<file path="src/rtl/calc_alu_seq.sv">
// Multi-cycle calculator ALU: single-cycle add/sub/invalid, shift-add unsigned multiply
// with a start/busy/done handshake. Result and flags hold until the next completion.
module calc_alu_seq #(
  parameter int unsigned WIDTH = 4
) (
  input  logic               clk,
  input  logic               rst,
  input  logic               start,
  input  logic [1:0]         op,
  input  logic [WIDTH-1:0]   a,
  input  logic [WIDTH-1:0]   b,
  output logic               busy,
  output logic               done,
  output logic [2*WIDTH-1:0] result,
  output logic               carry,
  output logic               ovf,
  output logic               err
);

  localparam int unsigned CW = $clog2(WIDTH + 1);

  typedef enum logic [0:0] {StIdle, StMul} state_e;

  state_e state_q, state_d;

  logic [2*WIDTH-1:0] mcand_q, mcand_d, acc_q, acc_d, result_q, result_d, acc_sum;
  logic [WIDTH-1:0]   mplier_q, mplier_d;
  logic [CW-1:0]      cnt_q, cnt_d;
  logic               done_q, done_d, carry_q, carry_d, ovf_q, ovf_d, err_q, err_d;
  logic [WIDTH:0]     sum, diff;
  logic               last_step;

  // Extra top bit of sum/diff is carry-out for add and borrow for sub.
  assign sum       = {1'b0, a} + {1'b0, b};
  assign diff      = {1'b0, a} - {1'b0, b};
  assign acc_sum   = acc_q + (mplier_q[0] ? mcand_q : '0);
  assign last_step = (cnt_q == CW'(WIDTH - 1));

  always_ff @(posedge clk or posedge rst) begin
    if (rst) state_q <= StIdle;
    else     state_q <= state_d;
  end

  always_comb begin
    state_d = state_q;
    unique case (state_q)
      StIdle:  if (start && op == 2'b10) state_d = StMul;
      StMul:   if (last_step) state_d = StIdle;
      default: state_d = StIdle;
    endcase
  end

  always_comb begin
    mcand_d  = mcand_q;
    mplier_d = mplier_q;
    acc_d    = acc_q;
    cnt_d    = cnt_q;
    result_d = result_q;
    carry_d  = carry_q;
    ovf_d    = ovf_q;
    err_d    = err_q;
    done_d   = 1'b0;
    unique case (state_q)
      StIdle: begin
        if (start) begin
          unique case (op)
            2'b00: begin
              result_d = {{WIDTH{1'b0}}, sum[WIDTH-1:0]};
              carry_d  = sum[WIDTH];
              ovf_d    = (a[WIDTH-1] == b[WIDTH-1]) && (sum[WIDTH-1] != a[WIDTH-1]);
              err_d    = 1'b0;
              done_d   = 1'b1;
            end
            2'b01: begin
              result_d = {{WIDTH{1'b0}}, diff[WIDTH-1:0]};
              carry_d  = diff[WIDTH];
              ovf_d    = (a[WIDTH-1] != b[WIDTH-1]) && (diff[WIDTH-1] != a[WIDTH-1]);
              err_d    = 1'b0;
              done_d   = 1'b1;
            end
            2'b10: begin
              acc_d    = '0;
              mcand_d  = {{WIDTH{1'b0}}, a};
              mplier_d = b;
              cnt_d    = '0;
            end
            default: begin
              result_d = '0;
              carry_d  = 1'b0;
              ovf_d    = 1'b0;
              err_d    = 1'b1;
              done_d   = 1'b1;
            end
          endcase
        end
      end
      StMul: begin
        acc_d    = acc_sum;
        mcand_d  = mcand_q << 1;
        mplier_d = mplier_q >> 1;
        cnt_d    = cnt_q + 1'b1;
        // Fixed latency: no early exit when the multiplier runs out of ones.
        if (last_step) begin
          result_d = acc_sum;
          carry_d  = 1'b0;
          ovf_d    = |acc_sum[2*WIDTH-1:WIDTH];
          err_d    = 1'b0;
          done_d   = 1'b1;
        end
      end
      default: ;
    endcase
  end

  always_ff @(posedge clk or posedge rst) begin
    if (rst) begin
      mcand_q  <= '0;
      mplier_q <= '0;
      acc_q    <= '0;
      cnt_q    <= '0;
      result_q <= '0;
      carry_q  <= 1'b0;
      ovf_q    <= 1'b0;
      err_q    <= 1'b0;
      done_q   <= 1'b0;
    end else begin
      mcand_q  <= mcand_d;
      mplier_q <= mplier_d;
      acc_q    <= acc_d;
      cnt_q    <= cnt_d;
      result_q <= result_d;
      carry_q  <= carry_d;
      ovf_q    <= ovf_d;
      err_q    <= err_d;
      done_q   <= done_d;
    end
  end

  always_comb begin
    busy   = (state_q == StMul);
    done   = done_q;
    result = result_q;
    carry  = carry_q;
    ovf    = ovf_q;
    err    = err_q;
  end

endmodule

</file>
<file path="config.mk">
export PLATFORM = asap7
export DESIGN_NAME = calc_alu_seq
export DESIGN_NICKNAME = d
export VERILOG_FILES = /design/src/rtl/calc_alu_seq.sv
export SDC_FILE = /design/constraint.sdc
export NUM_CORES = 1
export LEC_CHECK = 0
export ABC_AREA = 0
export ABC_CLOCK_PERIOD_IN_PS = 259
export CAP_MARGIN = 5
export CORE_MARGIN = 1.2
export CORE_UTILIZATION = 50
export CORNER = BC
export DETAILED_ROUTE_END_ITERATION = 10
export DONT_BUFFER_PORTS = 1
export PLACE_DENSITY = 0.79
export SYNTH_ARGS = -nofsm -noshare
export SYNTH_HDL_FRONTEND = slang
export SYNTH_SLANG_ARGS = --single-unit
</file>
<file path="constraint.sdc">
# times in ps, capacitances in fF
create_clock -name clk -period 259 [get_ports clk]
set_input_delay 12.95 -clock clk [delete_from_list [all_inputs] [get_ports clk]]
set_output_delay 12.95 -clock clk [all_outputs]
set_load 0.5 [all_outputs]
</file>
==> impl_metrics.csv, run 1 <==
group,metric,value,unit
run_status,status,"finished clean",
sta,fin_hold_ws,4.076,ps
setup_path,critPathLaunchType,"flip-flop",
yosys,synth_area_leaders,"DFFASRHQNx1 40%, INVx1 5.2%, OAI22x1 5.1%, XNOR2x2 4.7%, AO21x1 3.8%",
yosys,synth.most_common_cell,"INVx1",
clock_tree,root_buffer,"BUFx2",
clock_tree,clock_sinks,36,
setup_path,cpMaxStageDelayCell,"DFFASRHQNx1",
clock_tree,clk_path_buf_depth,2,
floorplan,die_area,113.8,sq um
yosys,yosysUniqueCellTypes,41,
setup_path,cp-end-kind,"flip-flop",
place,dp_hpwl,459.5,um
sta,fin_tns_setup,0,ps
power_and_ir_drop,power_density,25280,nW/um^2
sta,fmax,4.061,GHz
clock_tree,clock_latency,39,ps
sta,maxSlewViolCount,0,
cells_and_area,drive_above_1_share,0.3438,
floorplan,rows,30,
cells_and_area,n_antenna_cell,0,
floorplan,core_area,66.48,sq um
setup_path,critPathArrivalTime,272,ps
power_and_ir_drop,peakVddDrop,4329,uV
clock_tree,cts_resized,0,
sta,rsz0062_at_grt,"false",
yosys,synth_flop_cell,"DFFASRHQNx1",
drt,first_pass_iters,3,
grt,overflow,0,
cells_and_area,post-route-util,0.5873,
drt,wl_per_cell,1.796,um
yosys,synth_area_per_cell,0.1486,sq um
power_and_ir_drop,power,0.9872,mW
clock_tree,clk_pin_slew_worst_paths,27,ps
setup_path,crit_chain,"NOR2x1 > FAx1 > OR2x2 > MAJx2 > OAI21x1 > AO21x1 > XNOR2x2 > OAI22x1",
cells_and_area,syn2layout_area_growth,14.25,%
floorplan,fp.dieH,10.67,um
setup_path,critPathKind,"flip-flop to flip-flop",
setup_path,worstPathRequired,284,ps
clock_tree,ctsHoldBuffers,23,
grt,grt_pass1_wl,1.044,mm
drt,drt_wl_total,625,um
clock_tree,numCtsBuffers,5,
yosys,netlist_instances,230,
yosys,ys_seq_area_frac,0.3993,
grt,grt_pass1_vias,2209,
drt,first_iter_violations,104,
sta,skew,3.446,ps
yosys,synth_seq_cells,36,
setup_path,cp_max_fo,5,
cells_and_area,nets,305,
place,io_buffers,0,
floorplan,initial_core_util,0.5140,
sta,min_period,246.2,ps
clock_tree,htree_levels,2,
drt,vias,2345,
yosys,synthArstFlopShare,1.000,
power_and_ir_drop,power_leakage,18.67,nW
setup_path,crit_path_max_incr_delay,64,ps
yosys,synth_warnings,1,
sta,setup-violations-final,0,
clock_tree,cts_setup_buffers,0,
place,gp_congestion,0.5654,
job,cap_violations,0,
floorplan,pin_count,26,
yosys,yosys.area.top_type,"DFFASRHQNx1",
drt,viasPerCell,6.739,
cells_and_area,final_cell_area,39.05,sq um
clock_tree,cts_tree,"built",
grt,grt_usage,0.07068,
grt,grt_max_degree,22,
sta,max_slew_margin,0.7355,
drt,drc,0,
drt,antenna_left,0,
sta,hold_viol,0,
yosys,yosysTopAreaCellShare,0.3993,
floorplan,dieWidth,10.67,um
place,placed_area,36.61,sq um
yosys,synthTopCellsByCount,"41 x INVx1, 36 x DFFASRHQNx1, 15 x AO21x1, 12 x OAI22x1, 10 x XNOR2x2",
worst_hold_path,hp-class,"primary input to flip-flop",
yosys,synth.cell_area,34.18,sq um
sta,finalCritPeriodShare,0.9507,
sta,tightest_slew,84.65,ps
## routing by layer
layer  global-route usage  up-vias  part of all wire  wire, um
M1                      -      845                 -         -
M2                 0.1560     1311              0.35       217
M3                 0.1502      168              0.51       316
M4                0.02403       21              0.12        73
M5                0.01265        0             0.027        17
M6                      0        0                 0         0
M7                      0        -                 0         0
## power breakdown
group	total (mW)	switching, mW	internal [mW]
registers	0.400	0.106	0.294
clock network	0.133	0.0765	0.0570
logic	0.454	0.234	0.220
## state kept, by name, summed over array words and instances, names as in the netlist
name and count:
acc_q 8, mcand_q 8, result 8, mplier_q 4, cnt_q 3, busy 1
carry 1, done 1, err 1, ovf 1
## critical path: cells and delay by family, from the launching register on
family / cells / cell delay [ps]
xor gates and xnor gates: 1 / 28
and+or+nand+nor: 2 / 44
adders and majority gates: 2 / 49
AOI/OAI and AO/OA: 3 / 47
DFF: 1 / 64
## cell type report
cell class              instances  area, sq um
clock buffers                   6       0.5978
clock inverters                 2       0.1604
fillers                       327        27.44
inverters                      42        1.852
multi-input cells             139        17.44
flip-flops and latches         36        13.65
well taps                      60        1.750
tie cells                      36        1.575
repair buffers                 27        2.027
## metrics by stage
stage	instances	worst slack, ps
2_1_floorplan	265	13.02
3_3_place_gp	317	23.72
3_5_place_dp	317	18.76
4_1_cts	348	13.94
5_1_grt	348	7.298
6_report	348	12.77
## layout by cell type (no fill, tap or decap), types with 6 or more instances in the layout
cell type / instances
INVx1: 41
DFFASRHQNx1: 36
TIEHIx1: 36
BUFx2: 28
AO21x1: 15
OAI22x1: 12
XNOR2x2: 10
AND2x2: 8
OR2x2: 8
NAND2x1: 6
OAI21x1: 6
OR3x1: 6
AOI21x1: 6
AND3x1: 6
OA211x2: 6
OA222x2: 6
## path summary, 6_finish.rpt
path                        startpoint    endpoint  slack (ps)  cells past startpoint
setup reg to reg           mplier_q[0]   result[6]          13                      8
hold / removal                    a[3]       carry           4                      3
setup / recovery           mplier_q[0]   result[6]          13                      8
hold reg to reg               acc_q[1]    acc_q[1]          39                      1
max in group asynchronous          rst  mcand_q[4]         233                      4
min in group asynchronous          rst   result[1]           7                      4
## kinds of logic after synthesis
family / after synthesis / share of synthesized area
xor+xnor: 17 / 0.08063
buf+inv: 54 / 0.08916
flops: 36 / 0.3993
simple gates: 45 / 0.1280
compound gates: 70 / 0.2641
other cells: 1 / 0.001280
fa+ha+maj: 7 / 0.03754
Power figures use the tool's default switching activity.
==> run 2: changes to the inputs <==
- CORE_MARGIN: 1.2 -> 1.5
==> run 2 against run 1 <==
Net effect:
- cell count down 0.29%
- combinational power up 1%
- count of clock-buffer cells in the layout unchanged
- clock skew up 0.17 ps
- design area down 0.15%
- hold slack worse by 0.41 ps
- largest power group unchanged
- register-to-register slack about the same
- critical path depth unchanged
- sequential share of layout area up 0.052 points
- via count down 2.1%
- critical endpoint unchanged
- die area up 12%
==> impl_metrics.csv, run 2 (synthesis results as in run 1) <==
group,metric,value,unit
run_status,status,"finished clean",
setup_path,critPathArrivalTime,272,ps
floorplan,pin_count,26,
clock_tree,clk_path_buf_depth,2,
clock_tree,cts_setup_buffers,0,
place,dp_hpwl,472.1,um
setup_path,crit_chain,"NOR2x1 > FAx1 > OR2x2 > MAJx2 > OAI21x1 > AO21x1 > XNOR2x2 > OAI22x1",
sta,maxSlewViolCount,0,
drt,dr_wl_m4,67,um
drt,vias,2296,
sta,hold_viol,0,
place,post-place-ws,17.88,ps
cells_and_area,fin_cells,347,
cells_and_area,final_common_cell,"INVx1",
place,place_inst,318,
setup_path,critPathLaunchType,"flip-flop",
drt,wl_m2,212,um
setup_path,cp_max_fo,5,
grt,grt_pass1_vias,2211,
grt,grt_pass1_wl,1.028,mm
setup_path,worstPathRequired,284,ps
job,cap_violations,0,
worst_hold_path,hp-class,"primary input to flip-flop",
drt,drc,0,
sta,finalCritPeriodShare,0.9528,
setup_path,critPathKind,"flip-flop to flip-flop",
setup_path,regToRegSetupSlack,12,ps
cells_and_area,nets,304,
drt,drt_wl_total,625,um
clock_tree,clk_pin_slew_worst_paths,26,ps
clock_tree,cts_resized,0,
setup_path,r2r_start,"mplier_q[0]",
setup_path,cp-startpoint,"mplier_q[0]",
floorplan,rows,30,
floorplan,initial_core_util,0.5140,
sta,tightest_slew,147.4,ps
clock_tree,htree_levels,2,
cells_and_area,final_cell_mix,"41 x INVx1, 36 x DFFASRHQNx1, 36 x TIEHIx1",
place,gp_congestion,0.5495,
clock_tree,clock_sinks,36,
drt,dr_wl_m3,328,um
drt,highest_layer,"M5",
sta,setup-violations-final,0,
drt,wl_per_cell,1.801,um
floorplan,core_area,66.48,sq um
place,io_buffers,0,
sta,worst_slack,12.23,ps
sta,max_slew_margin,0.5394,
sta,rsz0062_at_grt,"false",
sta,skew,3.618,ps
cells_and_area,drive_above_1_share,0.3415,
grt,overflow,0,
drt,antenna_left,0,
cells_and_area,syn2layout_area_growth,14.08,%
clock_tree,clock_latency,39,ps
sta,min_period,246.8,ps
setup_path,cp-end-kind,"flip-flop",
worst_hold_path,hp-start,"b[1]",
clock_tree,numCtsBuffers,5,
drt,viasPerCell,6.617,
power_and_ir_drop,power_leakage,18.65,nW
clock_tree,cts_tree,"built",
clock_tree,root_buffer,"BUFx2",
drt,first_iter_violations,50,
power_and_ir_drop,peakVddDrop,5079,uV
sta,fmax,4.052,GHz
floorplan,fp.dieH,11.27,um
sta,fin_tns_setup,0,ps
grt,grt_max_degree,25,
floorplan,dieWidth,11.27,um
setup_path,crit_path_max_incr_delay,64,ps
power_and_ir_drop,power_density,25420,nW/um^2
power_and_ir_drop,power,0.9910,mW
setup_path,cpMaxStageDelayCell,"DFFASRHQNx1",
grt,grt_usage,0.06288,
drt,first_pass_iters,3,
cells_and_area,n_antenna_cell,0,
floorplan,die_area,126.9,sq um
-- run 2: cell count changes in the layout (fill, tap and decap cells not counted), sizes merged --
cell  before  now
BUF       33   32
-- run 2: area by class of cell --
type	instances	area [sq um]
well taps	60	1.750
tie cells	36	1.575
fillers	313	27.50
multi-input cells	139	17.44
repair buffers	26	1.968
inverters	42	1.852
clock buffers	6	0.5978
flip-flops and latches	36	13.65
clock inverters	2	0.1604
-- run 2: worst paths after layout --
path                               endpoint  cells past startpoint
worst min register to register     acc_q[1]                      1
min in group asynchronous          cnt_q[2]                      2
worst min-delay path            mplier_q[1]                      4
worst max register to register    result[6]                      8
max in group asynchronous          acc_q[0]                      3
worst max-delay path              result[6]                      8
-- run 2: report_power, final --
group	total [mW]	internal (mW)	switching, mW
clock	0.133	0.0569	0.0759
sequential	0.399	0.294	0.105
combinational	0.459	0.223	0.236
total	0.991	0.574	0.417
-- run 2: through the flow --
stage	area, sq um	util	hold WS [ps]
2_1_floorplan	35.71	-	16.50
3_3_place_gp	36.70	0.5520	17.47
3_5_place_dp	36.70	0.5520	17.46
4_1_cts	38.91	0.5853	0.04898
5_1_grt	38.99	0.5864	2.472
6_report	38.99	0.5864	3.662
-- run 2: critical path, delay by kind of cell, from the launching register on --
family / cells / cell delay (ps)
adders and majority gates: 2 / 48
AOI/OAI and AO/OA: 3 / 47
and+or+nand+nor: 2 / 44
DFF: 1 / 64
xor gates and xnor gates: 1 / 28
-- run 2: metal layers --
metal	global-route usage	vias to the layer above
M1	-	844
M2	0.1317	1288
M3	0.1362	147
M4	0.02376	17
M5	0.01228	0
M6	0	0
M7	0	-
-- run 2: what timing repair did --
action                                  in CTS  in global routing
hold buffers                                20                  1
endpoints found under the setup margin       0                  0
hold endpoints to repair                    33                  1
==> run 3: changes to the inputs <==
- ABC_AREA: 0 -> 1
==> run 3 against run 2 <==
Net effect:
- design area up 4.7%
- utilization is 2.4 points higher
- non-clock buffer count up 10
- largest power group unchanged
- first-iteration DRC count shrank 2.0%
- sequential share of layout area decreased by 1.6 points
- clock skew shrank 0.57 ps
- sequential power down 5.5%
- via count increased by 6.5%
- total power increased by 6.0%
==> impl_metrics.csv, run 3 <==
group,metric,value,unit
run_status,status,"finished clean",
drt,vias,2445,
yosys,synthTopCellsByCount,"60 x INVx1, 36 x DFFASRHQNx1, 25 x NOR2x1, 22 x NAND2x1, 19 x AO21x1",
cells_and_area,drive_above_1_share,0.2358,
drt,wl_per_cell,1.666,um
sta,rsz0062_at_grt,"false",
grt,grt_pass1_vias,2386,
job,cap_violations,0,
clock_tree,cts_tree,"built",
floorplan,pin_count,26,
place,io_buffers,0,
sta,maxSlewViolCount,0,
sta,finalCritPeriodShare,0.9239,
floorplan,rows,30,
setup_path,path_buf_inv,2,
clock_tree,cts_setup_buffers,0,
setup_path,reg2reg_to,"ovf",
setup_path,r2r_start,"mplier_q[0]",
cells_and_area,syn2layout_area_growth,17.85,%
sta,skew,3.053,ps
power_and_ir_drop,power_leakage,19.12,nW
drt,drt_wl_total,658,um
cells_and_area,final_common_cell,"INVx1",
clock_tree,clk_pin_slew_worst_paths,25,ps
setup_path,cpMaxStageDelayCell,"DFFASRHQNx1",
clock_tree,root_buffer,"BUFx2",
yosys,netlist_instances,262,
place,gp_congestion,0.5496,
setup_path,cp_max_fo,11,
setup_path,regToRegSetupSlack,20,ps
cells_and_area,n_antenna_cell,0,
cells_and_area,fin_cells,395,
worst_hold_path,whs_path_depth,3,
grt,grt_pass1_wl,1.083,mm
yosys,synth_seq_cells,36,
cells_and_area,fill_cells,329,
sta,hold_viol,0,
setup_path,critPathLaunchType,"flip-flop",
floorplan,dieWidth,11.32,um
floorplan,core_area,66.92,sq um
drt,viasPerCell,6.190,
cells_and_area,seq_area,13.65,sq um
clock_tree,clk_path_buf_depth,2,
drt,antenna_left,0,
worst_hold_path,hp-start,"b[1]",
place,place_inst,356,
sta,tightest_slew,63.78,ps
clock_tree,clock_sinks,36,
worst_hold_path,hp-class,"primary input to flip-flop",
cells_and_area,post-route-util,0.6100,
drt,drc,0,
drt,first_iter_violations,49,
setup_path,critPathKind,"flip-flop to flip-flop",
yosys,synth_flop_cell,"DFFASRHQNx1",
power_and_ir_drop,power_density,25740,nW/um^2
grt,overflow,0,
sta,fin_tns_setup,0,ps
grt,grt_usage,0.06574,
setup_path,critPathArrivalTime,265,ps
setup_path,crit_path_max_incr_delay,50,ps
yosys,yosysTopAreaCellShare,0.3939,
cells_and_area,final_cell_mix,"60 x INVx1, 36 x DFFASRHQNx1, 36 x TIEHIx1, 36 x BUFx2, 25 x NOR2x1",
setup_path,crit_family,"simple AND/OR/NAND/NOR gates",
setup_path,worstPathRequired,285,ps
floorplan,fp.dieH,11.32,um
place,dp_hpwl,504.8,um
clock_tree,numCtsBuffers,5,
worst_hold_path,hold_path_end,"mplier_q[1]",
grt,grt_max_degree,28,
sta,max_slew_margin,0.8007,
yosys,yosys.area.top_type,"DFFASRHQNx1",
yosys,ys_seq_area_frac,0.3939,
clock_tree,cts_resized,0,
setup_path,crit_chain,"BUFx6f > NOR2x1 > FAx1 > INVx1 > NAND3x1 > OAI21x1 > AOI21x1 > XNOR2x2 > NAND2x1 > OAI21x1 > NAND2x1",
cells_and_area,nets,352,
yosys,synth_area_leaders,"DFFASRHQNx1 39%, INVx1 7.6%, NOR2x1 6.3%, NAND2x1 5.6%, OAI21x1 5.1%",
yosys,synth.cell_area,34.64,sq um
sta,fmax,4.179,GHz
yosys,yosysUniqueCellTypes,31,
floorplan,die_area,128.2,sq um
yosys,synth_area_per_cell,0.1322,sq um
yosys,synth_warnings,1,
clock_tree,clock_latency,38,ps
yosys,synthArstFlopShare,1.000,
sta,setup-violations-final,0,
yosys,synth.most_common_cell,"INVx1",
drt,first_pass_iters,3,
floorplan,initial_core_util,0.5176,
clock_tree,htree_levels,2,
sta,min_period,239.3,ps
setup_path,cp-end-kind,"flip-flop",
setup_path,reg2reg_depth,11,
cells_and_area,multi_input_area,17.69,sq um
power_and_ir_drop,peakVddDrop,4769,uV
[run 3: area by class of cell]
| cell class | instances | share of cell area |
|---|---|---|
| Tie cell | 36 | 0.03857 |
| Timing Repair Buffer | 36 | 0.06750 |
| Clock buffer | 7 | 0.01750 |
| Sequential cell | 36 | 0.3343 |
| Tap cell | 60 | 0.04286 |
| Multi-Input combinational cell | 159 | 0.4332 |
| Inverter | 60 | 0.06429 |
| Clock inverter | 1 | 0.001786 |
[run 3: tightest hold or removal path: cells and delay by family]
| family | cells | cell delay (ps) |
|---|---|---|
| compound gates | 1 | 18 |
| buf+inv | 2 | 23 |
[run 3: how the worst max path moves through the flow]
stage / start / to / slack [ps] / cells past startpoint
4_1_cts: mplier_q[0] / ovf / 22 / 11
5_1_grt: mplier_q[0] / ovf / 11 / 11
2_1_floorplan: mplier_q[0] / ovf / 9 / 13
3_3_place_gp: mplier_q[0] / ovf / 27 / 11
6_report: mplier_q[0] / ovf / 20 / 11
3_5_place_dp: mplier_q[0] / ovf / 25 / 11
[run 3: what timing repair did]
item	CTS	global route
endpoints found under the setup margin	0	0
hold endpoints to repair	22	0
hold buffers	31	0
[run 3: power by group]
group	switching, mW	internal, mW
clock network	0.0715	0.0628
logic	0.301	0.238
registers	0.0772	0.300
[run 3: cell families (layout without fill, tap and decap cells)]
group                      after synthesis  after routing  synth area share
AOI/OAI and AO/OA                       76             76            0.2496
and+or+nand+nor                         66             66            0.1759
buffers and inverters                   66            104           0.09428
DFF                                     36             36            0.3939
xor gates and xnor gates                12             12           0.05556
adders and majority gates                5              5           0.02946
other                                    1             36          0.001263
[run 3: through the flow]
step	power [mW]	hold WS [ps]	instance area [sq um]	setup slack, ps
floorplan	0.8374	16.68	36.17	8.957
global placement	0.8806	15.24	37.78	26.89
detailed placement	0.8889	14.58	37.78	24.53
CTS	1.048	0.08073	40.82	21.96
global route	1.084	0.04126	40.82	11.28
finish	1.051	1.198	40.82	19.70
[run 3: routing by layer]
metal | track usage | wire length (um) | vias to the layer above | share of wire
M1 | - | - | 927 | -
M2 | 0.1334 | 207 | 1317 | 0.31
M3 | 0.1420 | 344 | 171 | 0.52
M4 | 0.01948 | 74 | 30 | 0.11
M5 | 0.02376 | 31 | 0 | 0.047
M6 | 0 | 0 | 0 | 0
M7 | 0 | 0 | - | 0
